==> config.mk <==
export PLATFORM = ihp-sg13g2
export DESIGN_NAME = pipe_skid_reg
export DESIGN_NICKNAME = d
export VERILOG_FILES = /design/src/rtl/pipe_skid_reg.sv
export SDC_FILE = /design/constraint.sdc
export NUM_CORES = 1
export LEC_CHECK = 0
export BUFFER_PORTS_ARGS = -buffer_cell sg13g2_buf_4
export CAP_MARGIN = 20
export CORE_MARGIN = 25
export CORE_UTILIZATION = 35
export DETAILED_ROUTE_END_ITERATION = 7
export PLACE_DENSITY = 0.63
export SKIP_LAST_GASP = 1
export SLEW_MARGIN = 20
export SYNTH_ARGS = -nofsm -noshare
export SYNTH_HDL_FRONTEND = slang
export SYNTH_SLANG_ARGS = --single-unit
==> constraint.sdc <==
create_clock -name clk -period 2.3 [get_ports clk]
set_input_delay 0.115 -clock clk [delete_from_list [all_inputs] [get_ports clk]]
set_output_delay 0.115 -clock clk [all_outputs]
set_load 0.05 [all_outputs]
==> src/rtl/pipe_skid_reg.sv <==
// Two-entry elastic pipeline register (main + skid) with registered in_ready/out_valid.
// Optional stall/drop counters are built when PIPE_SKID_STATS_EN is defined.
module pipe_skid_reg #(
  parameter int unsigned CTRL_W            = 9,
  parameter int unsigned DATA_W            = 32,
  parameter bit          CLR_DATA_ON_FLUSH = 1'b1
) (
  input  logic              clk,
  input  logic              reset,
  input  logic              flush,
  input  logic              in_valid,
  output logic              in_ready,
  input  logic [CTRL_W-1:0] in_ctrl,
  input  logic [DATA_W-1:0] in_data,
  output logic              out_valid,
  input  logic              out_ready,
  output logic [CTRL_W-1:0] out_ctrl,
  output logic [DATA_W-1:0] out_data,
  output logic [1:0]        occupancy,
  output logic [1:0]        dbg_state
`ifdef PIPE_SKID_STATS_EN
  ,
  output logic [15:0]       stall_cnt,
  output logic [7:0]        drop_cnt
`endif
);

  // Handshake: a beat moves on a rising edge where valid and ready are both 1;
  // valid never depends on ready, and a stalled beat must hold its payload.
  typedef enum logic [1:0] {
    ST_EMPTY   = 2'b00,
    ST_ONE     = 2'b01,
    ST_ILLEGAL = 2'b10,
    ST_FULL    = 2'b11
  } state_e;

  logic              main_valid_q, main_valid_d;
  logic [CTRL_W-1:0] main_ctrl_q,  main_ctrl_d;
  logic [DATA_W-1:0] main_data_q,  main_data_d;
  logic              skid_valid_q, skid_valid_d;
  logic [CTRL_W-1:0] skid_ctrl_q,  skid_ctrl_d;
  logic [DATA_W-1:0] skid_data_q,  skid_data_d;
  state_e            state;
  logic              acc;
  logic              pop;

  assign state     = state_e'({skid_valid_q, main_valid_q});
  assign dbg_state = state;
  assign in_ready  = ~skid_valid_q;
  assign out_valid = main_valid_q;
  assign out_ctrl  = main_valid_q ? main_ctrl_q : '0;
  assign out_data  = main_data_q;
  assign occupancy = {1'b0, main_valid_q} + {1'b0, skid_valid_q};
  assign acc       = in_valid & in_ready;
  assign pop       = main_valid_q & out_ready;

  always_ff @(posedge clk or posedge reset) begin
    if (reset) begin
      main_valid_q <= 1'b0;
      main_ctrl_q  <= '0;
      main_data_q  <= '0;
      skid_valid_q <= 1'b0;
      skid_ctrl_q  <= '0;
      skid_data_q  <= '0;
    end else begin
      main_valid_q <= main_valid_d;
      main_ctrl_q  <= main_ctrl_d;
      main_data_q  <= main_data_d;
      skid_valid_q <= skid_valid_d;
      skid_ctrl_q  <= skid_ctrl_d;
      skid_data_q  <= skid_data_d;
    end
  end

  always_comb begin
    main_valid_d = main_valid_q;
    main_ctrl_d  = main_ctrl_q;
    main_data_d  = main_data_q;
    skid_valid_d = skid_valid_q;
    skid_ctrl_d  = skid_ctrl_q;
    skid_data_d  = skid_data_q;
    if (flush) begin
      main_valid_d = 1'b0;
      main_ctrl_d  = '0;
      skid_valid_d = 1'b0;
      skid_ctrl_d  = '0;
      if (CLR_DATA_ON_FLUSH) begin
        main_data_d = '0;
        skid_data_d = '0;
      end
    end else begin
      unique case (state)
        ST_EMPTY: begin
          if (acc) begin
            main_valid_d = 1'b1;
            main_ctrl_d  = in_ctrl;
            main_data_d  = in_data;
          end
        end
        ST_ONE: begin
          if (acc && pop) begin
            main_ctrl_d = in_ctrl;
            main_data_d = in_data;
          end else if (acc) begin
            skid_valid_d = 1'b1;
            skid_ctrl_d  = in_ctrl;
            skid_data_d  = in_data;
          end else if (pop) begin
            main_valid_d = 1'b0;
          end
        end
        ST_FULL: begin
          // in_ready is low here, so only the downstream side can move.
          if (pop) begin
            main_ctrl_d  = skid_ctrl_q;
            main_data_d  = skid_data_q;
            skid_valid_d = 1'b0;
          end
        end
        default: begin
          main_valid_d = 1'b0;
          skid_valid_d = 1'b0;
        end
      endcase
    end
  end

`ifdef PIPE_SKID_STATS_EN
  logic [15:0] stall_cnt_q;
  logic [7:0]  drop_cnt_q;
  logic [8:0]  drop_sum;

  assign drop_sum  = {1'b0, drop_cnt_q} + {7'b0, occupancy};
  assign stall_cnt = stall_cnt_q;
  assign drop_cnt  = drop_cnt_q;

  always_ff @(posedge clk or posedge reset) begin
    if (reset) begin
      stall_cnt_q <= '0;
      drop_cnt_q  <= '0;
    end else begin
      if (main_valid_q && !out_ready && stall_cnt_q != 16'hFFFF)
        stall_cnt_q <= stall_cnt_q + 16'd1;
      if (flush)
        drop_cnt_q <= drop_sum[8] ? 8'hFF : drop_sum[7:0];
    end
  end
`endif

`ifndef SYNTHESIS
  a_hold_stalled_beat: assert property (@(posedge clk) disable iff (reset)
    (in_valid && !in_ready) |=> (!in_valid || ($stable(in_ctrl) && $stable(in_data))))
    else $error("pipe_skid_reg: upstream changed a stalled beat");
  a_no_illegal_state: assert property (@(posedge clk) disable iff (reset)
    !(skid_valid_q && !main_valid_q))
    else $error("pipe_skid_reg: skid held without main entry");
`endif

endmodule

# After elaboration in Yosys (flattened, before gate mapping)
# Cells that the tools add are included.
[word_totals] ff_bits=84 latchBits=0 ram_bits=0 romBits=0 in_bits=46 out_inout_bits=47 word_cells=57 memories=0
[op_classes] add_sub_neg=1 multipliers=0 div_mod_pow=0 magnitude_cmp=0 n_eq_ne=12 shifts=0 mux=26 bitwise=3 n_reduce_logical=9
[ops] cell="2-to-1 mux 32 bit" count=7
[ops] cell="one-hot mux 32 bit (3 select lines)" count=1
[ops] cell="2-to-1 mux 9 bit" count=8
[ops] cell="one-hot mux 9 bit (3 select lines)" count=1
[ops] cell="!= test 3 bit (second input constant)" count=7
[ops] cell="AND reduction 4 bit" count=2
[ops] cell="2-to-1 mux 1 bit" count=7
[ops] cell="!= test 2 bit (second input constant)" count=3
[ops] cell="one-hot mux 1 bit (3 select lines)" count=2
[ops] cell="AND reduction 5 bit" count=1
[ops] cell="nonzero test 2 bit" count=2
[ops] cell="nonzero test 4 bit" count=1
[ops] cell="AND reduction 3 bit" count=1
[ops] cell="adder 1 x 1 -> 2 bit" count=1
[ops] cell="bitwise AND 1 bit" count=2
[ops] cell="== test 2 x 1 -> 1 bit (second input constant)" count=1
[ops] cell="== test 2 bit (second input constant)" count=1
[ops] cell="logical NOT 2 bit" count=1
[ops] cell="logical AND 1 bit" count=1
[ops] cell="inverter 1 bit" count=1

# Depth between registers and ports, before layout
# Gate-level depths: netlist (run 1).
[depth] ltp_word=6 depth_mapped=6 ltp_nobuf=4

# Worst setup path before layout (run 1)
# OpenSTA, ideal clock, no wires.
[synth_path] path_type="reg2reg" from="register main_valid_q, in the netlist out_valid" to="register main_data_q[3], in the netlist out_data[3]" setup_time_ns=0.124 t_arrival_ns=1.059 t_required_ns=2.176 setup_slack_ns=1.117 stages_incl_launch_ff=7 path_buffers=2 synth_period_minus_slack_ns=1.183 path_cell_list="dfrbpq_1 > and2_2 > nor2b_2 > buf_8 > buf_16 > a22oi_1 > a21oi_1"
[synth_via] elab_chain_cells=4 elab_cells_between_ends=12 classes_between="5 x eq/ne; 2 x mux; 1 x bitwise; 4 x reduce/logical"
[synth_lines] item="start: declaration" line="37" source="logic main_valid_q, main_valid_d;"
[synth_lines] item="start signal: assignment" line="66" source="main_valid_q <= main_valid_d;"
[synth_lines] item="bitwise AND 1 bit" line="55" source="assign pop = main_valid_q & out_ready;"
[synth_lines] item="logical AND 1 bit" line="101" source="if (acc && pop) begin"
[synth_lines] item="!= test 3 bit (no source line)"
[synth_lines] item="AND reduction 4 bit (no source line)"
[synth_lines] item="end signal: assignment" line="68" source="main_data_q <= main_data_d;"
[synth_lines] item="end: declaration" line="39" source="logic [DATA_W-1:0] main_data_q, main_data_d;"
# Parallel ways exist; a longest one is shown, timed or not.
# A chain may end at the register's enable or synchronous reset.

# Worst setup path after layout (run 1)
[layout_path] from="input flush" to="register skid_data_q[4]"
[layout_via] elab_chain_cells=2 elab_cells_between_ends=5 classes_between="1 x eq/ne; 1 x mux; 3 x reduce/logical"
[layout_lines] item="start: declaration" line="10" source="input logic flush,"
[layout_lines] item="!= test 2 bit (no source line) or nonzero test 2 bit (tied branches)"
[layout_lines] item="AND reduction 3 bit (no source line)"
[layout_lines] item="end signal: assignment" line="71" source="skid_data_q <= skid_data_d;"
[layout_lines] item="end: declaration" line="42" source="logic [DATA_W-1:0] skid_data_q, skid_data_d;"
# Parallel ways exist; a longest one is shown, timed or not.

==> results of run 1 <==
==> path summary, 6_finish.rpt <==
check                                        endpoint  slack [ns]  cells past startpoint
setup / recovery           skid_data_q[4]$_DFFE_PP0P_        0.86                      7
hold / removal               skid_valid_q$_DFFE_PP0P_        0.06                      3
setup reg to reg              out_data[7]$_DFFE_PP0P_        0.91                      6
hold reg to reg            main_ctrl_q[0]$_DFFE_PP0P_        0.30                      2
max in group asynchronous     out_data[4]$_DFFE_PP0P_        1.58                      4
min in group asynchronous    out_data[11]$_DFFE_PP0P_        0.15                      2
==> cells by family (layout without fill, tap and decap cells) <==
family | after synthesis | after routing
AOI/OAI and AO/OA | 126 | 126
xor gates and xnor gates | 1 | 1
buffers and inverters | 38 | 228
DFF | 84 | 84
muxes | 1 | 1
and+or+nand+nor | 141 | 141
==> final cells by class <==
class	instances	area share [%]
repair buffers	196	24.3
clock buffers	17	7.28
clock inverters	12	0.635
inverters	3	0.159
flip-flops and latches	84	40.0
multi-input cells	269	27.6
==> synthesized netlist by cell type <==
library cell | n | area share [%]
buf_16 | 10 | 5.8
inv_1 | 3 | 0.21
or2_1 | 1 | 0.12
nand2b_2 | 2 | 0.37
buf_4 | 4 | 0.74
a21oi_2 | 41 | 7.6
xor2_1 | 1 | 0.18
buf_8 | 13 | 3.9
nand2_2 | 40 | 5.5
dfrbpq_1 | 84 | 52
nor3_1 | 1 | 0.12
nor2_1 | 3 | 0.28
buf_2 | 1 | 0.12
a21o_2 | 1 | 0.18
a21oi_1 | 42 | 4.9
nor2_2 | 41 | 5.7
o21ai_1 | 1 | 0.12
nor2b_2 | 1 | 0.16
a22oi_1 | 41 | 5.7
nand2_1 | 42 | 3.9
mux2_1 | 1 | 0.23
buf_1 | 7 | 0.65
and2_2 | 1 | 0.14
and2_1 | 9 | 1.0
==> where the power goes <==
group          switching, mW  internal, mW
registers             0.0396          2.08
clock network          0.483          1.06
logic                  0.274         0.205
total                  0.797          3.34
==> layout by cell type (no fill, tap or decap), drive strengths merged <==
| cell | netlist | layout |
|---|---|---|
| dlygate4sd3 | 0 | 44 |
| nor2 | 44 | 44 |
| nand2b | 2 | 2 |
| a21o | 1 | 1 |
| nor2b | 1 | 1 |
| or2 | 1 | 1 |
| buf | 35 | 169 |
| mux2 | 1 | 1 |
| nor3 | 1 | 1 |
| xor2 | 1 | 1 |
| dfrbpq | 84 | 84 |
| inv | 3 | 15 |
| a21oi | 83 | 83 |
| nand2 | 82 | 82 |
| and2 | 10 | 10 |
| a22oi | 41 | 41 |
| o21ai | 1 | 1 |
==> flip-flops by register name, summed over array words and instances (netlist names) <==
name / flops
out_data: 32
skid_data_q: 32
main_ctrl_q: 9
skid_ctrl_q: 9
out_valid: 1
skid_valid_q: 1
==> worst reg2reg max path, delay by kind of cell, from the launching register on <==
family,cells,stage delay (ns)
buffers and inverters,2,0.44
AND/OR/NAND/NOR,2,0.35
flip-flops,1,0.27
AO/OA/AOI/OAI,2,0.21
==> repair_timing <==
item	4_1_cts	5_1_grt
hold buffers	44	0
setup buffers	0	0
endpoints found under the hold margin	43	0
==> per-layer routing <==
metal | track usage, % | up-vias | wire length (microns)
Metal5 | 0 | - | 0
Metal1 | - | 1769 | -
Metal2 | 13.1 | 1568 | 8220
Metal4 | 0.0786 | 0 | 180
Metal3 | 9.55 | 18 | 7560
==> impl_results.rst, run 1 <==
.. list-table::
   :header-rows: 1

   * - Metric
     - Value
   * - Max-fanout violation count
     - 1
   * - Total standard cell area after synthesis
     - just under 0.008 sq mm
   * - Clock skew
     - 0.00362 ns
   * - Violated checks
     - max-fanout violations
   * - Fraction of layout instances using a drive strength above 1
     - 41.3%
   * - Final standard cell count with taps included and fillers excluded
     - approximately 580
   * - Count of placed standard cells including taps
     - 508
   * - Standby leakage power
     - 818 nW
   * - Clock transition at the registers of the reported paths
     - roughly 0.030 ns
   * - Remaining global-route overflow
     - 0
   * - Final antenna-violating net count
     - 0
   * - CTS tree
     - done
   * - Post-detailed-route DRC marker count
     - 0
   * - Top Family by Delay on Critical Path
     - buffers and inverters
   * - Initial DRC count
     - between 100 and 150
   * - Synthesized netlist net count
     - about 440
   * - Initial cell density of the core
     - between 30% and 40%
   * - Crit path from
     - flush
   * - WP data arrival
     - between 1.5 and 2 ns
   * - Initial antenna violation count
     - 0
   * - Cell Area, Placed
     - just under 0.009 sq mm
   * - Maximum count of clock buffers along a single path
     - 2
   * - Timing-limited maximum frequency
     - around 700 MHz
   * - Depth of the CTS H-tree
     - 4
   * - Source of the worst register-to-register timing path
     - skid_valid_q$_DFFE_PP0P_
   * - Count of pins on the block boundary
     - a little over 90
   * - CP Launch Type
     - input pin
   * - Count of endpoints failing hold in the final timing report
     - 0
   * - Area of the die
     - ~0.04 sq mm
   * - Flip-flop and latch count after synthesis
     - between 80 and 90
   * - Rows
     - 39
   * - Multiplexer fraction of the synthesized cell area
     - less than 1%
   * - CTS Buf Count
     - 17
   * - Post-Place Worst Slack
     - around 0.92 ns
   * - Yosys cell types
     - 24
   * - Fillcell total
     - between 1k and 1.5k
   * - Min Tclk post-route
     - 1.44 ns
   * - Critical path buffers and inverters
     - 6
   * - Final number of setup-violating endpoints
     - 0
   * - CP most frequent cell
     - buf_1
   * - CP cell instances
     - dlygate4sd3_1 -> buf_4 -> buf_1 -> buf_1 -> buf_1 -> buf_1 -> a21oi_2
   * - Category of the worst setup path capture point
     - flop
   * - Total number of nets in the final design
     - 617
   * - Total of cells resized after clock tree synthesis
     - 0
   * - Routed wirelength normalized by instance count
     - between 20 and 30 microns
   * - Share of synthesized cell area in and, or, nand and nor gates
     - 17.3%
   * - Maximum cell stage delay along the critical path
     - roughly 0.35 ns
   * - Final hold slack
     - around 0.065 ns
   * - Mean number of vias per cell
     - between 5 and 6
   * - Total count of max-transition violations in the final report
     - 0
   * - Compound-cell area share of the yosys netlist
     - a little under a fifth
   * - Final period utilization
     - between 60% and 70%
   * - Standard cell core area
     - 0.0220 sq mm
   * - First drt pass iteration count
     - 4
   * - Smallest setup slack after layout
     - between 0.8 and 0.9 ns
   * - Global-route total usage across every layer
     - approximately 5.6%
   * - Slowest cell on the critical path
     - dlygate4sd3_1
   * - TAP cells
     - 0
   * - Dominant combinational cell family by area after synthesis
     - compound AO/OA/AOI/OAI gates
   * - Area of all sequential standard cells
     - approximately 0.0041 sq mm
   * - Data required time at the worst endpoint
     - around 2.5 ns
   * - Port Buffer Count
     - 92
   * - Critical path start-end classification
     - input pin to flop
   * - Layout-stage area growth over the synthesis result
     - 31.1%
   * - Pwr Density
     - about 400 mW/mm^2
   * - Sinks on Clock Net
     - 84
   * - Sequential fraction of the synthesis area
     - a little over half
   * - DP Wirelength
     - between 10000 and 15000 microns
   * - Vias in the first global route
     - 3783
   * - Total wirelength of the detailed-routed design
     - around 16000 microns
   * - Wire length of the first global-routing pass
     - about 25000 microns
   * - Util after Layout
     - 46.7%
   * - Largest net degree at the start of global routing
     - 17
   * - Worst slew pin tran
     - about 0.27 ns
   * - Number of standard cells after synthesis
     - 391
   * - Hold Crit Start
     - out_ready
   * - Number of antenna cells inserted
     - 0
   * - Status
     - complete, but fails checks
   * - Gp weighted congestion
     - 0.528
   * - Highest net fanout along the worst path
     - 8
   * - Unrepaired setup endpoints after global routing
     - no
   * - Final setup TNS
     - 0 ns
   * - Number of warnings reported in the yosys synthesis log
     - 1
   * - Die X-Extent
     - 200 microns
   * - Final design instance area without fill
     - roughly 0.01 sq mm
   * - Average cell area after synthesis
     - about 20 sq um
   * - Synthesized-area fraction occupied by xor and xnor cells
     - less than 1%
   * - Clock insertion delay at the later pin of the skew report
     - about 0.30 ns
   * - Highest ir drop seen on vdd
     - 3.20 mV
   * - Combined area of the multi-input logic cells
     - about 0.0028 sq mm
   * - Number of maximum-capacitance violations
     - 0
   * - Total Power
     - slightly above 4 mW
   * - Worst slew margin
     - slightly below 90%
   * - Hold WC Path Type
     - input pin to flop
   * - Vias after detailed routing
     - 3355
   * - Die Y-Extent
     - 200 microns
   * - Cell chosen for the clock root
     - buf_8
No activity file was read; power rests on OpenSTA's default activity.
==> run 2, diff against run 1 <==
ABC_AREA = 1   (was unset)
clock period = 1.4 ns   (was 2.3 ns; I/O delays follow)
==> impl_results.rst, run 2 <==
.. list-table::
   :header-rows: 1

   * - Metric
     - Value
   * - First drt pass iteration count
     - 6 (+2)
   * - Total standard cell area after synthesis
     - 0.00820 sq mm (+4.4%)
   * - Min Tclk post-route
     - between 1 and 1.5 ns
   * - Category of the worst setup path capture point
     - flop
   * - Max-fanout violation count
     - 1 (unchanged)
   * - Pwr Density
     - 667 mW/mm^2 (+66%)
   * - Count of endpoints failing hold in the final timing report
     - 0 (unchanged)
   * - Global-route total usage across every layer
     - 5.96% (+0.38 points)
   * - Vias in the first global route
     - 4259 (+13%)
   * - Status
     - complete, but fails checks
   * - Clock insertion delay at the later pin of the skew report
     - 0.30 ns (about the same)
   * - Violated checks
     - max-fanout violations
   * - Final antenna-violating net count
     - 0 (unchanged)
   * - Most repeated cell in the gate-level netlist after synthesis
     - nand2_1
   * - Area of all sequential standard cells
     - 0.00412 sq mm (unchanged)
   * - Depth of the CTS H-tree
     - 4 (unchanged)
   * - Initial antenna violation count
     - 0 (unchanged)
   * - Ranking of synthesized cells by instance count
     - nand2_1, nand3_1, dfrbpq_1
   * - Routed wirelength normalized by instance count
     - 24.4 microns (-11%)
   * - Port Buffer Count
     - 92 (unchanged)
   * - Rows
     - 40 (+2.6%)
   * - Highest net fanout along the worst path
     - 7 (-1)
   * - CTS Buf Count
     - 17 (unchanged)
   * - Mean number of vias per cell
     - 5.44 (-5.8%)
   * - Remaining global-route overflow
     - 0 (unchanged)
   * - Sequential fraction of the synthesis area
     - 50.2% (-2.2 points)
   * - Maximum count of clock buffers along a single path
     - 2 (unchanged)
   * - Wire length of the first global-routing pass
     - 28400 microns (+14%)
   * - Number of maximum-capacitance violations
     - 0 (unchanged)
   * - Die X-Extent
     - 203 microns (+1.6%)
   * - Largest net degree at the start of global routing
     - 17 (unchanged)
   * - Clock transition at the registers of the reported paths
     - 0.03 ns (about the same)
   * - Final number of setup-violating endpoints
     - 0 (unchanged)
   * - Number of warnings reported in the yosys synthesis log
     - 1 (unchanged)
   * - Gp weighted congestion
     - 0.496 (-6.1%)
   * - Initial cell density of the core
     - 35.6% (-0.044 points)
   * - Layout-stage area growth over the synthesis result
     - 35.3%
   * - Final setup TNS
     - 0 ns (unchanged)
   * - Sinks on Clock Net
     - 84 (unchanged)
   * - Cell chosen for the clock root
     - buf_8
   * - Total number of nets in the final design
     - 774 (+25%)
   * - Top cell type's share of synthesized area
     - 50.2% (-2.2 points)
   * - Flip-flop and latch count after synthesis
     - 84 (unchanged)
   * - WP data arrival
     - 1.45 ns (-0.15 ns)
   * - Total count of max-transition violations in the final report
     - 0 (unchanged)
   * - Die Y-Extent
     - 203 microns (+1.6%)
   * - Yosys cell types
     - 19 (-21%)
   * - Combined area of the multi-input logic cells
     - 0.00323 sq mm (+14%)
   * - Count of pins on the block boundary
     - 93 (unchanged)
   * - Top_reg_cell synth
     - dfrbpq_1
   * - Synthesized netlist net count
     - 592 (+35%)
   * - Initial DRC count
     - 225 (+120%)
   * - Clock skew
     - 0.00608 ns (+0.00246 ns)
   * - TAP cells
     - 0 (unchanged)
   * - Standard cell core area
     - 0.0230 sq mm (+4.5%)
   * - Worst slew margin
     - 89.7% (+0.38 points)
   * - Timing-limited maximum frequency
     - 783 MHz
   * - Library cell with the largest summed area after synthesis
     - dfrbpq_1
   * - Smallest setup slack after layout
     - 0.123 ns (-0.741 ns)
   * - Standby leakage power
     - 829 nW (+1.3%)
   * - Number of standard cells after synthesis
     - 546 (+40%)
   * - Hold WC Path Type
     - input pin to flop
   * - Fraction of layout instances using a drive strength above 1
     - 29.0% (-12 points)
   * - Vias after detailed routing
     - 4014 (+20%)
   * - Number of antenna cells inserted
     - 0 (unchanged)
   * - Top cells by area in the synthesized netlist
     - dfrbpq_1, nand3_1, nand2_2, nand2_1, o21ai_1
   * - Critical path start-end classification
     - flop to flop
   * - Average cell area after synthesis
     - 15.0 sq um (-25%)
   * - Data required time at the worst endpoint
     - 1.58 ns (-0.89 ns)
   * - Post-Place Worst Slack
     - 0.114 ns (-0.802 ns)
   * - CP Launch Type
     - flop
   * - Highest ir drop seen on vdd
     - 8.96 mV (+180%)
   * - Area of the die
     - 0.0412 sq mm (+3.3%)
   * - Unrepaired setup endpoints after global routing
     - no
   * - Commonest cells after routing, fill and taps aside
     - nand2_1, nand3_1, buf_4, dfrbpq_1, nand2_2
   * - Fillcell total
     - 1359 (+6.6%)
   * - Worst slew pin tran
     - 0.259 ns (-0.00953 ns)
   * - Most frequent standard cell in the layout excluding fill and tap cells
     - nand2_1
   * - Total wirelength of the detailed-routed design
     - 18000 microns (+13%)
   * - CTS tree
     - done
   * - DP Wirelength
     - 14400 microns (+16%)
   * - Post-detailed-route DRC marker count
     - 0 (unchanged)
   * - Final period utilization
     - approximately nine tenths
## run 2: cell count changes after synthesis, sizes merged, moves of 38 or more
| cell | previous run | this run |
|---|---|---|
| nor2 | 44 | 6 |
| nand2 | 82 | 201 |
| nand3 | 0 | 103 |
| inv | 3 | 57 |
| o21ai | 1 | 43 |
| a21oi | 83 | 0 |
| a22oi | 41 | 1 |
## run 2: power breakdown
| group | switching (mW) | internal [mW] | total [mW] |
|---|---|---|---|
| sequential | 0.101 | 3.54 | 3.64 |
| clock | 0.782 | 1.73 | 2.52 |
| combinational | 0.738 | 0.494 | 1.23 |
| total | 1.62 | 5.77 | 7.39 |
## run 2: timing repair
item                       CTS  global route
setup buffers                0             0
hold buffers                41             1
hold endpoints to repair    41             4
gates resized for setup      0             2
setup endpoints to repair    0             9
## run 2: cells by family (layout without fill, tap and decap cells)
family / Yosys count / in the layout / share of synthesized area, %
buf+inv: 101 / 293 / 10.4
compound gates: 44 / 44 / 4.89
simple gates: 316 / 316 / 34.3
flops: 84 / 84 / 50.2
xor+xnor: 1 / 1 / 0.177
## run 2: worst paths after layout
| check | startpoint | cells after the start | slack (ns) | to |
|---|---|---|---|---|
| setup / recovery | skid_valid_q$_DFFE_PP0P_ | 8 | 0.12 | out_data[19]$_DFFE_PP0P_ |
| setup reg to reg | skid_valid_q$_DFFE_PP0P_ | 8 | 0.12 | out_data[19]$_DFFE_PP0P_ |
| min in group asynchronous | reset | 3 | 0.40 | out_data[9]$_DFFE_PP0P_ |
| max in group asynchronous | reset | 5 | 0.51 | out_data[29]$_DFFE_PP0P_ |
| hold / removal | out_ready | 3 | 0.02 | skid_valid_q$_DFFE_PP0P_ |
| hold reg to reg | main_ctrl_q[5]$_DFFE_PP0P_ | 2 | 0.29 | main_ctrl_q[5]$_DFFE_PP0P_ |
## run 2: cell type report
class / instances / area share [%]
multi-input cells: 361 / 29.1
repair buffers: 207 / 23.6
clock buffers: 17 / 6.76
inverters: 57 / 2.85
clock inverters: 12 / 0.589
flip-flops and latches: 84 / 37.1
## run 2: worst max-delay path: stages, from the launching register on
cell and delay [ns]:
dfrbpq_1 0.26, nand2_2 0.09, buf_1 0.17, buf_1 0.17, buf_1 0.17, nand3_1 0.09, nand2_1 0.05, nand3_1 0.10
nand2_2 0.05
## run 2: metrics by stage
stage | utilization (%) | total power [mW] | instances | hold WS, ns | cell area (sq um)
after global placement | 41.7 | 4.83 | 667 | 0.250 | 9590
after detailed placement | 41.7 | 4.85 | 667 | 0.252 | 9590
final | 48.2 | 7.39 | 738 | 0.0247 | 11100
after CTS | 48.1 | 7.46 | 737 | 0.0144 | 11100
after floorplan | - | 4.39 | 546 | 0.176 | 8200
after global routing | 48.2 | 7.65 | 738 | 0.0251 | 11100
## run 2: routing by layer
metal | vias to the layer above | track usage (%) | wire length (microns)
Metal5 | - | 0 | 0
Metal3 | 76 | 9.13 | 7620
Metal2 | 1779 | 15.3 | 9970
Metal1 | 2159 | - | -
Metal4 | 0 | 0.116 | 456
==> run 3, diff against run 2 <==
--- a/config.mk
+++ b/config.mk
@@ -10,7 +10,7 @@
 export CAP_MARGIN = 20
 export CORE_MARGIN = 25
-export CORE_UTILIZATION = 35
+export CORE_UTILIZATION = 56
 export DETAILED_ROUTE_END_ITERATION = 7
-export PLACE_DENSITY = 0.63
+export PLACE_DENSITY = 0.9
 export SKIP_LAST_GASP = 1
 export SLEW_MARGIN = 20
==> constraint.sdc (replaced) <==
create_clock -name clk -period 1.4 [get_ports clk]
set_input_delay 0.07 -clock clk [delete_from_list [all_inputs] [get_ports clk]]
set_output_delay 0.07 -clock clk [all_outputs]
set_load 0.005 [all_outputs]
==> impl_results.rst, run 3 (same netlist as run 2, synthesis figures left out) <==
.. list-table::
   :header-rows: 1

   * - Metric
     - Value
   * - Port Buffer Count
     - 92 (unchanged)
   * - Clock skew
     - 0.00455 ns (-0.00153 ns)
   * - Clock transition at the registers of the reported paths
     - 0.04 ns (about the same)
   * - Die Y-Extent
     - 171 microns (-16%)
   * - Top Family by Delay on Critical Path
     - simple AND/OR/NAND/NOR gates
   * - Cell depth of the worst hold path
     - 5 (+2)
   * - Internal portion of total power
     - 4.91 mW (-15%)
   * - CP cell instances
     - nand2_2 -> nor3_2 -> nor2_2 -> buf_1 -> buf_1 -> nand3_1 -> nand2_2
   * - Gp weighted congestion
     - 0.523 (+5.4%)
   * - Most frequent standard cell in the layout excluding fill and tap cells
     - nand2_1
   * - Smallest setup slack after layout
     - 0.101 ns (-0.0222 ns)
   * - Standby leakage power
     - 305 nW (-63%)
   * - Setup slack on the worst flop-to-flop path
     - 0.10 ns (-0.02 ns)
   * - Maximum cell stage delay along the critical path
     - 0.29 ns (+0.03 ns)
   * - Endpoint with the worst hold slack
     - out_valid$_DFFE_PP0P_
   * - Total wirelength of the detailed-routed design
     - 18400 microns (+2.2%)
   * - Timing-limited maximum frequency
     - 770 MHz (-1.7%)
   * - TAP cells
     - 0 (unchanged)
   * - Post-Place Worst Slack
     - 0.138 ns (+0.0241 ns)
   * - Number of antenna cells inserted
     - 0 (unchanged)
   * - Remaining global-route overflow
     - 0 (unchanged)
   * - Pwr Density
     - 566 mW/mm^2 (-15%)
   * - Fillcell total
     - 562 (-59%)
   * - Fraction of layout instances using a drive strength above 1
     - 27.9% (-1.1 points)
   * - Worst slew pin tran
     - 0.234 ns (-0.0251 ns)
   * - Depth of the CTS H-tree
     - 4 (unchanged)
   * - FF-to-FF End
     - main_ctrl_q[7]$_DFFE_PP0P_
   * - Post-detailed-route DRC marker count
     - 0 (unchanged)
   * - Highest ir drop seen on vdd
     - 18.8 mV (+110%)
   * - CP Launch Type
     - flop
   * - Slowest cell on the critical path
     - dfrbpq_1
   * - Violated checks
     - max-fanout violations
   * - Final hold slack
     - 0.0499 ns (+0.0252 ns)
   * - WP data arrival
     - 1.52 ns (+0.07 ns)
   * - Total number of nets in the final design
     - 784 (+1.3%)
   * - Net switching share of the total power
     - 19.8% (-2.1 points)
   * - Layout-stage area growth over the synthesis result
     - 31.9%
   * - Clock share of power
     - 25.1% (-8.9 points)
   * - Area of the die
     - 0.0292 sq mm (-29%)
   * - Global-route total usage across every layer
     - 8.73% (+2.8 points)
   * - Vias in the first global route
     - 4281 (+0.52%)
   * - Count of endpoints failing hold in the final timing report
     - 0 (unchanged)
   * - Vias after detailed routing
     - 4299 (+7.1%)
   * - Source of the worst register-to-register timing path
     - skid_valid_q$_DFFE_PP0P_
   * - Combined area of the multi-input logic cells
     - 0.00323 sq mm (unchanged)
   * - Worst reg2reg path depth
     - 7 (-1)
   * - Register share of total power
     - 59.5% (+10 points)
   * - Critical path buffers and inverters
     - 2 (-1)
   * - Initial antenna violation count
     - 0 (unchanged)
   * - Largest net degree at the start of global routing
     - 17 (unchanged)
   * - Commonest cells after routing, fill and taps aside
     - nand2_1, nand3_1, buf_4, dfrbpq_1, nand2_2
   * - Final period utilization
     - 92.8% (+1.6 points)
   * - Final antenna-violating net count
     - 0 (unchanged)
   * - Critical path start-end classification
     - flop to flop
   * - Maximum count of clock buffers along a single path
     - 2 (unchanged)
   * - Standard cell core area
     - 0.0141 sq mm (-39%)
   * - Initial cell density of the core
     - 58.1% (+22 points)
   * - Mean number of vias per cell
     - 5.75 (+5.7%)
   * - Number of maximum-capacitance violations
     - 0 (unchanged)
   * - CTS tree
     - done
   * - Routed wirelength normalized by instance count
     - 24.7 microns (+0.86%)
   * - Die X-Extent
     - 171 microns (-16%)
   * - First drt pass iteration count
     - 4 (-2)
   * - P_sw
     - 1.21 mW (-25%)
   * - CTS Buf Count
     - 17 (unchanged)
   * - Count of pins on the block boundary
     - 93 (unchanged)
   * - Final number of setup-violating endpoints
     - 0 (unchanged)
   * - Initial DRC count
     - 264 (+17%)
   * - Hold WC Path Type
     - input pin to flop
   * - Rows
     - 31 (-23%)
   * - Worst slew margin
     - 90.7% (+1.0 points)
   * - Category of the worst setup path capture point
     - flop
   * - Min Tclk post-route
     - 1.30 ns (+0.0222 ns)
   * - Data required time at the worst endpoint
     - 1.62 ns (+0.04 ns)
   * - Cell chosen for the clock root
     - buf_4
   * - Sinks on Clock Net
     - 84 (unchanged)
   * - Max-fanout violation count
     - 1 (unchanged)
   * - Total Power
     - 6.12 mW (-17%)
   * - Wire length of the first global-routing pass
     - 28900 microns (+1.5%)
   * - Total count of max-transition violations in the final report
     - 0 (unchanged)
   * - Area of all sequential standard cells
     - 0.00412 sq mm (unchanged)
   * - Comb power frac
     - 15.5% (-1.2 points)
   * - Clock insertion delay at the later pin of the skew report
     - 0.33 ns (+0.03 ns)
   * - Status
     - complete, but fails checks
   * - Hold Crit Start
     - in_valid
   * - Highest net fanout along the worst path
     - 8 (+1)
   * - DP Wirelength
     - 13300 microns (-7.8%)
-- run 3: worst max path at each step --
stage                                   startpoint                          to  cells after the start
after floorplan                              reset  main_ctrl_q[0]$_DFFE_PP0P_                      1
after global placement    skid_valid_q$_DFFE_PP0P_    out_data[30]$_DFFE_PP0P_                      7
after detailed placement  skid_valid_q$_DFFE_PP0P_  main_ctrl_q[8]$_DFFE_PP0P_                      7
after CTS                 skid_valid_q$_DFFE_PP0P_    out_data[18]$_DFFE_PP0P_                      7
after global routing      skid_valid_q$_DFFE_PP0P_  main_ctrl_q[6]$_DFFE_PP0P_                      7
final                     skid_valid_q$_DFFE_PP0P_  main_ctrl_q[7]$_DFFE_PP0P_                      7
-- run 3: metal layers --
metal   track usage [%]  wire [microns]  share of wire (%)
Metal4            0.763            1070                5.8
Metal3             12.3            7300                 40
Metal2             23.2           10000                 54
Metal5                0              32               0.17
-- run 3: worst register-to-register path: stages (launching register included) --
cell and delay, ns:
dfrbpq_1 0.29, nand2_2 0.18, nor3_2 0.13, nor2_2 0.07
buf_1 0.18, buf_1 0.19, nand3_1 0.09, nand2_2 0.06
-- run 3: cell type report --
class	count	share of cell area [%]
Clock buffer	17	3.62
Clock inverter	12	0.604
Inverter	57	2.92
Multi-Input combinational cell	361	29.9
Sequential cell	84	38.1
Timing Repair Buffer	217	24.9
-- run 3: metrics by stage --
step | TNS (ns) | util (%) | std cells | cell area, sq um
floorplan | 0 | - | 546 | 8200
global placement | 0 | 67.9 | 668 | 9580
detailed placement | 0 | 67.9 | 668 | 9580
CTS | 0 | 76.2 | 741 | 10800
global route | -0.00301 | 76.6 | 748 | 10800
finish | 0 | 76.6 | 748 | 10800
-- run 3: power groups by stage --
stage,Sequential [mW],Clock (mW),Combinational [mW]
after floorplan,3.65,0,0.453
after global placement,3.66,0,0.839
after detailed placement,3.67,0,0.862
after CTS,3.64,1.55,0.943
after global routing,3.65,1.64,1.04
final,3.64,1.53,0.948
-- run 3: repair_timing --
item	in CTS	in global routing
resized for setup	0	1
setup buffers	0	7
setup endpoints to repair	0	19
endpoints found under the hold margin	46	0
hold buffers	44	0
